<file path="config.mk">
export PLATFORM = asap7
export DESIGN_NAME = irq_nest_ctrl
export DESIGN_NICKNAME = d
export VERILOG_FILES = /design/src/rtl/irq_nest_ctrl_pkg.sv /design/src/rtl/irq_nest_ctrl_ctx_stack.sv /design/src/rtl/irq_nest_ctrl.sv
export SDC_FILE = /design/constraint.sdc
export NUM_CORES = 1
export LEC_CHECK = 0
export BUFFER_PORTS_ARGS = -buffer_cell BUFx2_ASAP7_75t_R
export CORE_ASPECT_RATIO = 0.7
export CORE_UTILIZATION = 61
export CORNER = BC
export DETAILED_ROUTE_END_ITERATION = 8
export PLACE_DENSITY = 0.87
export SYNTH_ARGS = -nofsm -noshare
export SYNTH_HDL_FRONTEND = slang
export SYNTH_SLANG_ARGS = --single-unit
</file>
<file path="constraint.sdc">
# times in ps, capacitances in fF
create_clock -name clk -period 485 [get_ports clk]
set_input_delay 97 -clock clk [delete_from_list [all_inputs] [get_ports clk]]
set_output_delay 97 -clock clk [all_outputs]
set_load 3 [all_outputs]
</file>
<file path="src/rtl/irq_nest_ctrl_pkg.sv">
// Shared types and constants for the nesting interrupt controller.
// The saved context pairs the handler id with the PC to resume at.
package irq_nest_ctrl_pkg;

  localparam int IRQ_NUM_MAX    = 8;
  localparam int IDW            = $clog2(IRQ_NUM_MAX);
  localparam int IRQ_VEC_STRIDE = 4;

  typedef struct packed {
    logic [IDW-1:0] id;
    logic [31:0]    pc;
  } irq_ctx_t;

  // Line i vectors to base + (i+1)*stride; slot 0 is left to the reset vector.
  function automatic logic [31:0] irq_vec(input logic [31:0]    base,
                                          input logic [IDW-1:0] id);
    return base + ((32'(id) + 32'd1) * 32'(IRQ_VEC_STRIDE));
  endfunction

endpackage

</file>
<file path="src/rtl/irq_nest_ctrl_ctx_stack.sv">
// LIFO of saved interrupt contexts. The top entry is exposed combinationally;
// a push while full or a pop while empty is silently dropped.
module irq_nest_ctrl_ctx_stack
  import irq_nest_ctrl_pkg::*;
#(
  parameter  int DEPTH = 4,
  localparam int CW    = $clog2(DEPTH + 1)
) (
  input  logic          clk,
  input  logic          rst,
  input  logic          push_i,
  input  logic          pop_i,
  input  irq_ctx_t      push_ctx_i,
  output irq_ctx_t      top_o,
  output logic [CW-1:0] count_o
);

  irq_ctx_t      ctx_q [DEPTH];
  logic [CW-1:0] cnt_q, cnt_d;
  logic          push_ok, pop_ok;

  assign push_ok = push_i && (cnt_q != CW'(DEPTH));
  assign pop_ok  = pop_i && (cnt_q != '0) && !push_i;

  // NOTE: every variable driven here gets a default first, so no path can leave it unassigned and infer a latch.
  always_comb begin
    cnt_d = cnt_q;
    if (push_ok)     cnt_d = cnt_q + CW'(1);
    else if (pop_ok) cnt_d = cnt_q - CW'(1);
  end

  // NOTE: the storage array is reset explicitly, so a discarded stack never leaks old PCs through top_o.
  always_ff @(posedge clk) begin
    if (rst) begin
      cnt_q <= '0;
      for (int i = 0; i < DEPTH; i++) ctx_q[i] <= '0;
    end else begin
      cnt_q <= cnt_d;
      for (int i = 0; i < DEPTH; i++)
        if (push_ok && cnt_q == CW'(i)) ctx_q[i] <= push_ctx_i;
    end
  end

  always_comb begin
    top_o = '0;
    for (int i = 0; i < DEPTH; i++)
      if (cnt_q == CW'(i + 1)) top_o = ctx_q[i];
  end

  assign count_o = cnt_q;

endmodule

</file>
<file path="src/rtl/irq_nest_ctrl.sv">
// Prioritised, nesting interrupt controller beside the EX redirect mux.
// take/ret_go are combinational so EX can redirect fetch in the same cycle.
module irq_nest_ctrl
  import irq_nest_ctrl_pkg::*;
#(
  parameter  int          NUM_IRQ  = 8,
  parameter  int          DEPTH    = 4,
  parameter  logic [31:0] VEC_BASE = 32'h0,
  localparam int          LW       = $clog2(DEPTH + 1),
  localparam int          CIW      = $clog2(NUM_IRQ)
) (
  input  logic               clk,
  input  logic               rst,
  input  logic [NUM_IRQ-1:0] irq_req_i,
  input  logic [NUM_IRQ-1:0] irq_mask_i,
  input  logic               ex_valid_i,
  input  logic               ex_ret_i,
  input  logic [31:0]        resume_pc_i,
  output logic               take_o,
  output logic [31:0]        vec_addr_o,
  output logic               ret_go_o,
  output logic [31:0]        epc_o,
  output logic [NUM_IRQ-1:0] pending_o,
  output logic [LW-1:0]      level_o,
  output logic [CIW-1:0]     cur_id_o,
  output logic               err_o
);

  logic [NUM_IRQ-1:0] req_q, pend_q, pend_d, rise, clr;
  logic               err_q, err_d;
  logic               cand_vld, prio_ok;
  logic [IDW-1:0]     cand;
  irq_ctx_t           top, push_ctx;
  logic [LW-1:0]      level;

  irq_nest_ctrl_ctx_stack #(.DEPTH(DEPTH)) u_stack (
    .clk       (clk),
    .rst       (rst),
    .push_i    (take_o),
    .pop_i     (ret_go_o),
    .push_ctx_i(push_ctx),
    .top_o     (top),
    .count_o   (level)
  );

  assign rise = irq_req_i & ~req_q;

  // Scan from the lowest-priority end so the last hit is the lowest index.
  always_comb begin
    cand_vld = 1'b0;
    cand     = '0;
    for (int i = NUM_IRQ - 1; i >= 0; i--) begin
      if (pend_q[i] && irq_mask_i[i]) begin
        cand_vld = 1'b1;
        cand     = IDW'(i);
      end
    end
  end

  assign prio_ok  = (level == '0) || (cand < top.id);
  assign take_o   = cand_vld && ex_valid_i && !ex_ret_i &&
                    (level < LW'(DEPTH)) && prio_ok;
  assign vec_addr_o = take_o ? irq_vec(VEC_BASE, cand) : 32'h0;
  assign ret_go_o = ex_ret_i && (level != '0);
  assign push_ctx = '{id: cand, pc: resume_pc_i};

  // A fresh edge in the take cycle re-arms the line, hence rise is OR'd last.
  assign clr    = take_o ? (NUM_IRQ'(1) << cand) : '0;
  assign pend_d = (pend_q & ~clr) | rise;
  assign err_d  = err_q || (ex_ret_i && level == '0);

  // NOTE: sequential state uses non-blocking assignments so every register samples pre-edge values.
  always_ff @(posedge clk) begin
    if (rst) begin
      req_q  <= '0;
      pend_q <= '0;
      err_q  <= 1'b0;
    end else begin
      req_q  <= irq_req_i;
      pend_q <= pend_d;
      err_q  <= err_d;
    end
  end

  assign epc_o     = top.pc;
  assign cur_id_o  = top.id[CIW-1:0];
  assign level_o   = level;
  assign pending_o = pend_q;
  assign err_o     = err_q;

endmodule

</file>
==> out/metrics.yaml, run 1 <==
worst_hold_path:
  min_to: "pending_o[6]"
  min-delay-start: "req_q[6]"
  holdPathStages: 1
  hold_path.class: "flip-flop to flip-flop"
timing:
  setup_viol: 0
  skew_ps: 4.45
  min_period_over_period: 0.967
  slew_viol_final: 0
  fin_setup_tns_ps: 0
  worst_pin_slew_ps: 169
  hold_viol: 0
  fmax_mhz: 2130
  rsz0062_at_grt: "false"
  min_period_ps: 469
  relSlewSlack: 0.472
synth:
  synthArstFlopShare: 0
  postSynthAreaPerCell_um2: 0.136
  synth_flop_cell: "DFFHQNx1"
  yosysUniqueCellTypes: 35
  syn_inst: 740
  synth.top_cells.by_count: "DFFHQNx1, INVx1, AO22x1"
  yosys_warnings: 1
  ys_seq_elements: 160
  ys_seq_area_frac: 0.462
  yosysTopAreaCellShare: 0.462
  synth_top_area_cell: "DFFHQNx1"
  yosys-top-cells-area: "DFFHQNx1, AO22x1, INVx1"
  synth_area_um2: 101
  synth_most_common_cell: "DFFHQNx1"
critical_path:
  crit_path_max_incr_delay_ps: 63
  path_buf_inv: 3
  r2r_setup_slack_ps: 130
  cp_slowest_cell: "DFFHQNx1"
  timing.rr.end: "u_stack.ctx_q[3][15]"
  crit_type: "flip-flop to primary output"
  path_max_fanout: 17
  crit_cells: 9
  rr_worst_depth: 8
  required_ps: 388
  crit_arrival_ps: 372
  end_kind: "primary output"
  cp_top_family: "compound AO/OA/AOI/OAI gates"
  reg2reg_from: "u_stack.count_o[2]"
  startpoint_type: "flip-flop"
  crit_chain: "INVx2, OR3x1, OA22x2, OA211x2, MAJx2, AO21x2, OR4x1, INVx1, BUFx2"
global_routing:
  overflow: 0
  grt_pass1_wl_mm: 3.40
  grt_pass1_vias: 6783
  grt_usage: 0.118
  grt_max_degree: 41
cts:
  cts_max_path_buffers: 2
  root_buffer: "BUFx4"
  insertion_delay_ps: 63
  cts_buffers: 17
  clock-sinks: 160
  clk_pin_slew_worst_paths_ps: 12
  cts_tree: "done"
  cts_setup_buffers: 0
  cts_resized: 0
  cts_hold_buffers: 0
  cts.htree.levels: 4
pwr:
  p_int_uw: 907
  switching_share: 0.241
  p_leak_uw: 0.0669
  ir_drop_mv: 5.35
  power_uw: 1200
  pwr-share-comb: 0.113
  p_per_area_nw_per_um2: 10700
  switching_power_uw: 288
  p_seq_frac: 0.447
  p_clk_frac: 0.441
floorplan:
  coreArea_um2: 161
  start_util: 0.625
  io_pins: 133
  die_w_um: 17.4
  die_h_um: 12.8
  dieArea_um2: 222
  fp-row-count: 39
detailed_routing:
  wl_mm: 2.17
  m4_wirelength_um: 311
  vias_per_cell: 8.11
  vias: 7332
  dr.pass1.iters: 4
  drc_errors: 0
  postRouteAntennaNets: 0
  dr.first_iter.drc_count: 199
  m3_wirelength_mm: 1.01
  wl_per_cell_um: 2.40
  wl_m2_um: 772
place:
  io_buffers: 104
  gp_congestion: 0.555
  hpwl_mm: 1.37
  dp_cells: 872
flow_run:
  cap_violations: 0
final_layout:
  diodes: 0
  final_nets: 865
  area_delta_synth_final_pct: 10.6
  fin_util: 0.691
  fin_cells: 904
  layout-drive-gt1-share: 0.289
outcome:
  status: "finished, final reports clean"
stage by stage:
stage / instance area, um^2 / hold slack [ps] / setup WS (ps)
final: 112 / 33.3 / 15.9
after global routing: 112 / 34.1 / 5.16
after CTS: 112 / 33.4 / 19.0
after detailed placement: 106 / 35.9 / 86.8
after global placement: 106 / 35.3 / 90.8
after floorplan: 102 / 34.9 / 116
cells in the final DEF (no fill, tap or decap), drive strengths merged, types with 3 or more instances in the layout:
master / instances
DFFHQN: 160
INV: 158
BUF: 137
AO22: 101
NAND2: 42
AO32: 42
OA211: 41
AO221: 32
TIELO: 28
AND2: 16
OR4: 10
AND3: 10
OR3: 9
OA21: 9
OR2: 6
OAI22: 5
AOI22: 4
AO21: 4
NOR2: 3
worst max path at each step:
| stage | slack [ps] | to | startpoint |
|---|---|---|---|
| global route | 5 | vec_addr_o[5] | u_stack.count_o[2] |
| finish | 16 | vec_addr_o[5] | u_stack.count_o[2] |
| floorplan | 116 | vec_addr_o[5] | irq_mask_i[6] |
| global placement | 91 | vec_addr_o[5] | irq_mask_i[6] |
| CTS | 19 | vec_addr_o[5] | u_stack.count_o[2] |
| detailed placement | 87 | vec_addr_o[5] | u_stack.count_o[2] |
worst register-to-register path, delay by kind of cell, from the launching register on:
family / cells / stage delay [ps]
compound gates: 5 / 189
buf+inv: 1 / 33
fa+ha+maj: 1 / 20
simple gates: 1 / 48
flops: 1 / 63
cell type report:
type	instances	area, um^2
tie cells	28	1.22
fillers	769	49.9
clock buffers	29	5.80
repair buffers	108	7.93
clock inverters	3	0.262
multi-input cells	343	40.5
flip-flops and latches	160	46.7
well taps	78	2.27
inverters	155	6.95
kinds of logic (layout without fill, tap and decap cells):
logic type | count (synthesis) | count (layout) | share of synthesized area
AND/OR/NAND/NOR | 98 | 98 | 0.0902
XOR/XNOR | 1 | 1 | 0.00159
flip-flops | 160 | 160 | 0.462
buffers and inverters | 236 | 295 | 0.136
adder cells (fa/ha/maj) | 1 | 1 | 0.00130
AO/OA/AOI/OAI | 243 | 243 | 0.308
other | 1 | 28 | 0.000434
routing by layer:
metal / track usage / part of all wire
M7: 0 / 0
M5: 0.0330 / 0.032
M4: 0.0391 / 0.14
M3: 0.231 / 0.47
M6: 0 / 0
M2: 0.277 / 0.36
power by group through the flow:
stage / sequential (uW) / combinational [uW] / clock [uW]
finish: 534 / 135 / 527
detailed placement: 549 / 132 / 0
floorplan: 547 / 111 / 0
CTS: 534 / 133 / 527
global placement: 549 / 130 / 0
global route: 534 / 140 / 543
sequential cells by signal (all words and copies together), names as in the netlist:
name,count
u_stack.ctx_q,140
pending_o,8
req_q,8
u_stack.count_o,3
err_o,1
Note: power is estimated with default switching activity, not from simulation.
==> run 2, diff against run 1 <==
Settings changed: PLACE_DENSITY 0.87 to 0.86, SYNTH_HIERARCHICAL set to 1, SYNTH_MINIMUM_KEEP_SIZE set to 0.
==> out/metrics.yaml, run 2 <==
synth:
  yosysTopAreaCellShare: 0.404  # -0.0580
  synth_most_common_cell: "DFFHQNx1"
  yosysUniqueCellTypes: 41  # +17%
  yosys_warnings: 33  # +32
  synth.top_cells.by_count: "DFFHQNx1, OA21x2, OAI21x1"
  postSynthAreaPerCell_um2: 0.140  # +2.3%
  yosys-top-cells-area: "DFFHQNx1, OAI21x1, OA21x2"
  synth_area_um2: 115  # +14%
  synthArstFlopShare: 0  # unchanged
  synth_top_area_cell: "DFFHQNx1"
  synth_flop_cell: "DFFHQNx1"
  ys_seq_elements: 160  # unchanged
  ys_seq_area_frac: 0.404  # -0.0580
  syn_inst: 827  # +12%
detailed_routing:
  vias: 7881  # +7.5%
  dr.first_iter.drc_count: 252  # +27%
  wl_mm: 2.17  # about the same
  vias_per_cell: 7.93  # -2.2%
  wl_per_cell_um: 2.18  # -9.0%
  drc_errors: 0  # unchanged
  dr.pass1.iters: 4  # unchanged
  postRouteAntennaNets: 0  # unchanged
floorplan:
  io_pins: 133  # unchanged
  coreArea_um2: 186  # +15%
  die_h_um: 13.5  # +5.8%
  dieArea_um2: 249  # +12%
  fp-row-count: 42  # +7.7%
  start_util: 0.622  # -0.00298
  die_w_um: 18.4  # +6.1%
critical_path:
  path_max_fanout: 13  # -4
  end_kind: "primary output"
  crit_top_cell: "NOR2x1"
  startpoint_type: "flip-flop"
  crit_chain: "BUFx3, AND3x1, AO222x2, NOR2x1, NAND2x1, AO31x2, NOR2x1, OR3x1, INVx1, BUFx2"
  cp_slowest_cell: "AND3x1"
  crit_type: "flip-flop to primary output"
  crit_path_max_incr_delay_ps: 48  # -14 ps
  required_ps: 388  # about the same
  crit_arrival_ps: 365  # -7 ps
place:
  gp_congestion: 0.558  # +0.54%
  hpwl_mm: 1.47  # +7.6%
  io_buffers: 104  # unchanged
timing:
  fin_setup_tns_ps: 0  # unchanged
  relSlewSlack: 0.230  # -0.242
  rsz0062_at_grt: "false"
  min_period_ps: 462  # -7.45 ps
  fmax_mhz: 2170  # +1.6%
  worst_pin_slew_ps: 246  # +77.4 ps
  setup_viol: 0  # unchanged
  holdWs_ps: 36.1  # +2.77 ps
  skew_ps: 3.79  # -0.663 ps
  slew_viol_final: 0  # unchanged
  hold_viol: 0  # unchanged
  min_period_over_period: 0.952  # -0.0154
global_routing:
  overflow: 0  # unchanged
  grt_max_degree: 95  # +130%
  grt_usage: 0.107  # -0.0110
  grt_pass1_vias: 7274  # +7.2%
  grt_pass1_wl_mm: 3.52  # +3.4%
pwr:
  p_per_area_nw_per_um2: 10200  # -5.1%
  ir_drop_mv: 8.58  # +60%
  p_leak_uw: 0.0824  # +23%
cts:
  cts_setup_buffers: 0  # unchanged
  cts_hold_buffers: 0  # unchanged
  cts_buffers: 17  # unchanged
  cts_max_path_buffers: 2  # unchanged
  cts.htree.levels: 4  # unchanged
  cts_resized: 0  # unchanged
  insertion_delay_ps: 62  # about the same
  cts_tree: "done"
  clock-sinks: 160  # unchanged
  clk_pin_slew_worst_paths_ps: 13  # about the same
  root_buffer: "BUFx4"
final_layout:
  final_nets: 949  # +9.7%
  layout_commonest_cell: "DFFHQNx1"
  regMostFlops: "u_stack/ctx_q"
  layout-drive-gt1-share: 0.414  # +0.125
  largest_reg_flops: 140  # unchanged
  area_delta_synth_final_pct: 9.43
  diodes: 0  # unchanged
  final_cell_mix: "DFFHQNx1, OAI21x1, OA21x2"
worst_hold_path:
  hold_path.class: "flip-flop to flip-flop"
flow_run:
  cap_violations: 0  # unchanged
outcome:
  status: "finished, final reports clean"
-- run 2: cell types whose count changed in the layout (fill, tap and decap cells not counted), moves of 31 or more --
cell / previous run / this run
AO22x1: 85 / 3
INVx1: 152 / 79
OAI21x1: 2 / 147
AO221x1: 32 / 1
OA211x2: 41 / 4
AO32x1: 42 / 4
OAI22x1: 5 / 36
OA21x2: 9 / 147
NAND2x1: 42 / 9
-- run 2: critical path: cells and delay by family, from the launching register on --
kind                   cells  cell delay, ps
buffers and inverters      3              69
AND/OR/NAND/NOR            5             127
flip-flops                 1              42
AO/OA/AOI/OAI              2              59
-- run 2: layout make-up --
| class | instances | area (um^2) |
|---|---|---|
| fill | 917 | 59.3 |
| sequential | 160 | 46.7 |
| clock inverter | 4 | 0.569 |
| tie | 28 | 1.22 |
| tap | 84 | 2.45 |
| timing repair buffer | 124 | 9.65 |
| multi-input combinational | 477 | 54.8 |
| clock buffer | 28 | 6.81 |
| inverter | 89 | 4.10 |
-- run 2: worst paths after layout --
kind                           to          startpoint  slack [ps]  depth (start not counted)
max                        take_o  u_stack/count_o[2]          23                         10
min                  pending_o[4]            req_q[4]          36                          1
max reg2reg  u_stack/ctx_q[1][11]  u_stack/count_o[2]          25                         14
min reg2reg          pending_o[4]            req_q[4]          36                          1
-- run 2: per-stage QoR --
stage | cells | area, um^2 | util | total power, uW | setup WS [ps]
3_3_place_gp | 962 | 119 | 0.641 | 687 | 44.0
2_1_floorplan | 854 | 117 | - | 667 | 55.2
6_report | 994 | 126 | 0.680 | 1280 | 23.3
3_5_place_dp | 962 | 119 | 0.641 | 688 | 39.0
5_1_grt | 994 | 126 | 0.680 | 1310 | 8.78
4_1_cts | 994 | 126 | 0.680 | 1290 | 24.0
-- run 2: kinds of logic after synthesis --
logic type / synth area share
AOI/OAI and AO/OA: 0.410
and+or+nand+nor: 0.0618
buffers and inverters: 0.121
other: 0.000379
xor gates and xnor gates: 0.00291
DFF: 0.404
-- run 2: power breakdown --
part / leakage (uW) / total, uW / switching, uW / internal (uW)
combinational: 0.0493 / 135 / 77.2 / 57.7
clock: 0.00694 / 610 / 203 / 406
sequential: 0.0262 / 539 / 15.9 / 523
total: 0.0824 / 1280 / 297 / 987
-- run 2: routing by layer --
| layer | wire length (um) | vias up | global-route usage |
|---|---|---|---|
| M1 | - | 3020 | - |
| M2 | 881 | 4293 | 0.270 |
| M5 | 63 | 0 | 0.0280 |
| M4 | 228 | 91 | 0.0344 |
| M7 | 0 | - | 0 |
| M3 | 995 | 477 | 0.195 |
| M6 | 0 | 0 | 0 |
==> run 3, diff against run 2 <==
Settings changed: RECOVER_POWER set to 50.
==> out/metrics.yaml, run 3 (same netlist as run 2, synthesis figures left out) <==
timing:
  skew_ps: 3.79  # +0.00308 ps
  fin_setup_tns_ps: 0  # unchanged
  setup_viol: 0  # unchanged
  rsz0062_at_grt: "false"
  min_period_ps: 465  # +3.64 ps
  relSlewSlack: 0.140  # -0.0903
  worst_pin_slew_ps: 275  # +28.9 ps
  fmax_mhz: 2150  # -0.78%
  setup_slack_ps: 19.7  # -3.64 ps
  min_period_over_period: 0.959  # +0.00750
  slew_viol_final: 0  # unchanged
  hold_viol: 0  # unchanged
place:
  gp_congestion: 0.558  # unchanged
  pre_cts_ws_ps: 39.0  # unchanged
  io_buffers: 104  # unchanged
  hpwl_mm: 1.47  # unchanged
  dp_cells: 962  # unchanged
critical_path:
  cp_top_family: "simple AND/OR/NAND/NOR gates"
  crit_chain: "BUFx2, AND3x1, AO222x2, NOR2x1, NAND2x1, AO31x2, NOR2x1, OR3x1, INVx1, BUFx2"
  required_ps: 388  # about the same
  startpoint_type: "flip-flop"
  crit_type: "flip-flop to primary output"
  path_buf_inv: 3  # unchanged
  end_kind: "primary output"
  cp_slowest_cell: "AND3x1"
  path_max_fanout: 13  # unchanged
  crit_path_max_incr_delay_ps: 50  # +2 ps
  crit_arrival_ps: 368  # +4 ps
final_layout:
  regMostFlops: "u_stack/ctx_q"
  fin_cells: 994  # unchanged
  final_cell_mix: "DFFHQNx1, OAI21x1, OA21x2"
  area_delta_synth_final_pct: 9.14
  largest_reg_flops: 140  # unchanged
  final_nets: 949  # unchanged
  layout_commonest_cell: "DFFHQNx1"
  layout-drive-gt1-share: 0.407  # -0.00769
  diodes: 0  # unchanged
  fin_util: 0.679  # -0.00181
floorplan:
  start_util: 0.622  # unchanged
  coreArea_um2: 186  # unchanged
  die_w_um: 18.4  # unchanged
  io_pins: 133  # unchanged
  dieArea_um2: 249  # unchanged
  die_h_um: 13.5  # unchanged
  fp-row-count: 42  # unchanged
pwr:
  p_per_area_nw_per_um2: 10200  # +0.24%
  power_uw: 1280  # about the same
  ir_drop_mv: 8.57  # about the same
  p_leak_uw: 0.0818  # -0.84%
cts:
  cts_buffers: 17  # unchanged
  cts.htree.levels: 4  # unchanged
  cts_setup_buffers: 0  # unchanged
  insertion_delay_ps: 62  # about the same
  clk_pin_slew_worst_paths_ps: 12  # about the same
  clock-sinks: 160  # unchanged
  cts_hold_buffers: 0  # unchanged
  root_buffer: "BUFx4"
  cts_resized: 0  # unchanged
  cts_tree: "done"
  cts_max_path_buffers: 2  # unchanged
detailed_routing:
  postRouteAntennaNets: 0  # unchanged
  wl_per_cell_um: 2.19  # +0.23%
  dr.first_iter.drc_count: 246  # -2.4%
  vias: 7885  # +0.051%
  dr.pass1.iters: 4  # unchanged
  vias_per_cell: 7.93  # about the same
  wl_mm: 2.17  # +0.23%
  drc_errors: 0  # unchanged
worst_hold_path:
  hold_path.class: "flip-flop to flip-flop"
global_routing:
  grt_usage: 0.107  # unchanged
  grt_max_degree: 95  # unchanged
  grt_pass1_vias: 7274  # unchanged
  grt_pass1_wl_mm: 3.52  # unchanged
  overflow: 0  # unchanged
outcome:
  status: "finished, final reports clean"
flow_run:
  cap_violations: 0  # unchanged
[run 3: cell count changes in the layout (fill, tap and decap cells not counted), moves of 2 or more]
cell    change
BUFx2       +6
BUFx3       -3
BUFx6f      -2
INVx1       +7
INVx2       -6
[run 3: through the flow]
stage / area [um^2] / hold slack (ps)
global placement: 119 / 35.2
global route: 126 / 37.0
CTS: 126 / 36.2
detailed placement: 119 / 36.1
floorplan: 117 / 34.9
finish: 126 / 36.1
[run 3: worst register-to-register path: stages, from the launching register on]
cell and delay [ps]:
DFFHQNx1 39, BUFx2 28, AND3x1 52, AO222x2 41, NOR2x1 17, NAND2x1 12, AO31x2 20, NOR2x1 14
OR3x1 37, INVx1 23, INVx1 24, OR5x2 43, BUFx3 38, OAI21x1 47, OA21x2 19
[run 3: area by class of cell]
class	instances	area (um^2)
clock buffer	28	6.81
fill	923	59.6
clock inverter	4	0.569
tie	28	1.22
multi-input combinational	477	54.8
tap	84	2.45
timing repair buffer	124	9.43
sequential	160	46.7
inverter	89	3.98
[run 3: final timing paths]
kind / start / end / slack [ps] / depth (start not counted)
worst max-delay path: u_stack/count_o[2] / take_o / 20 / 10
worst min-delay path: req_q[4] / pending_o[4] / 36 / 1
worst max register to register: u_stack/count_o[2] / u_stack/ctx_q[1][11] / 22 / 14
worst min register to register: req_q[4] / pending_o[4] / 36 / 1
[run 3: per-layer routing]
layer  track usage  wire length, um  up-vias
M7               0                0        -
M6               0                0        0
M3           0.195              995      474
M2           0.270              885     4300
M1               -                -     3020
M4          0.0344              229       91
M5          0.0280               63        0
[run 3: report_power, final]
part           switching [uW]  internal [uW]
Sequential               15.4            523
Combinational            77.2           57.8
Clock                     203            406
Total                     296            987
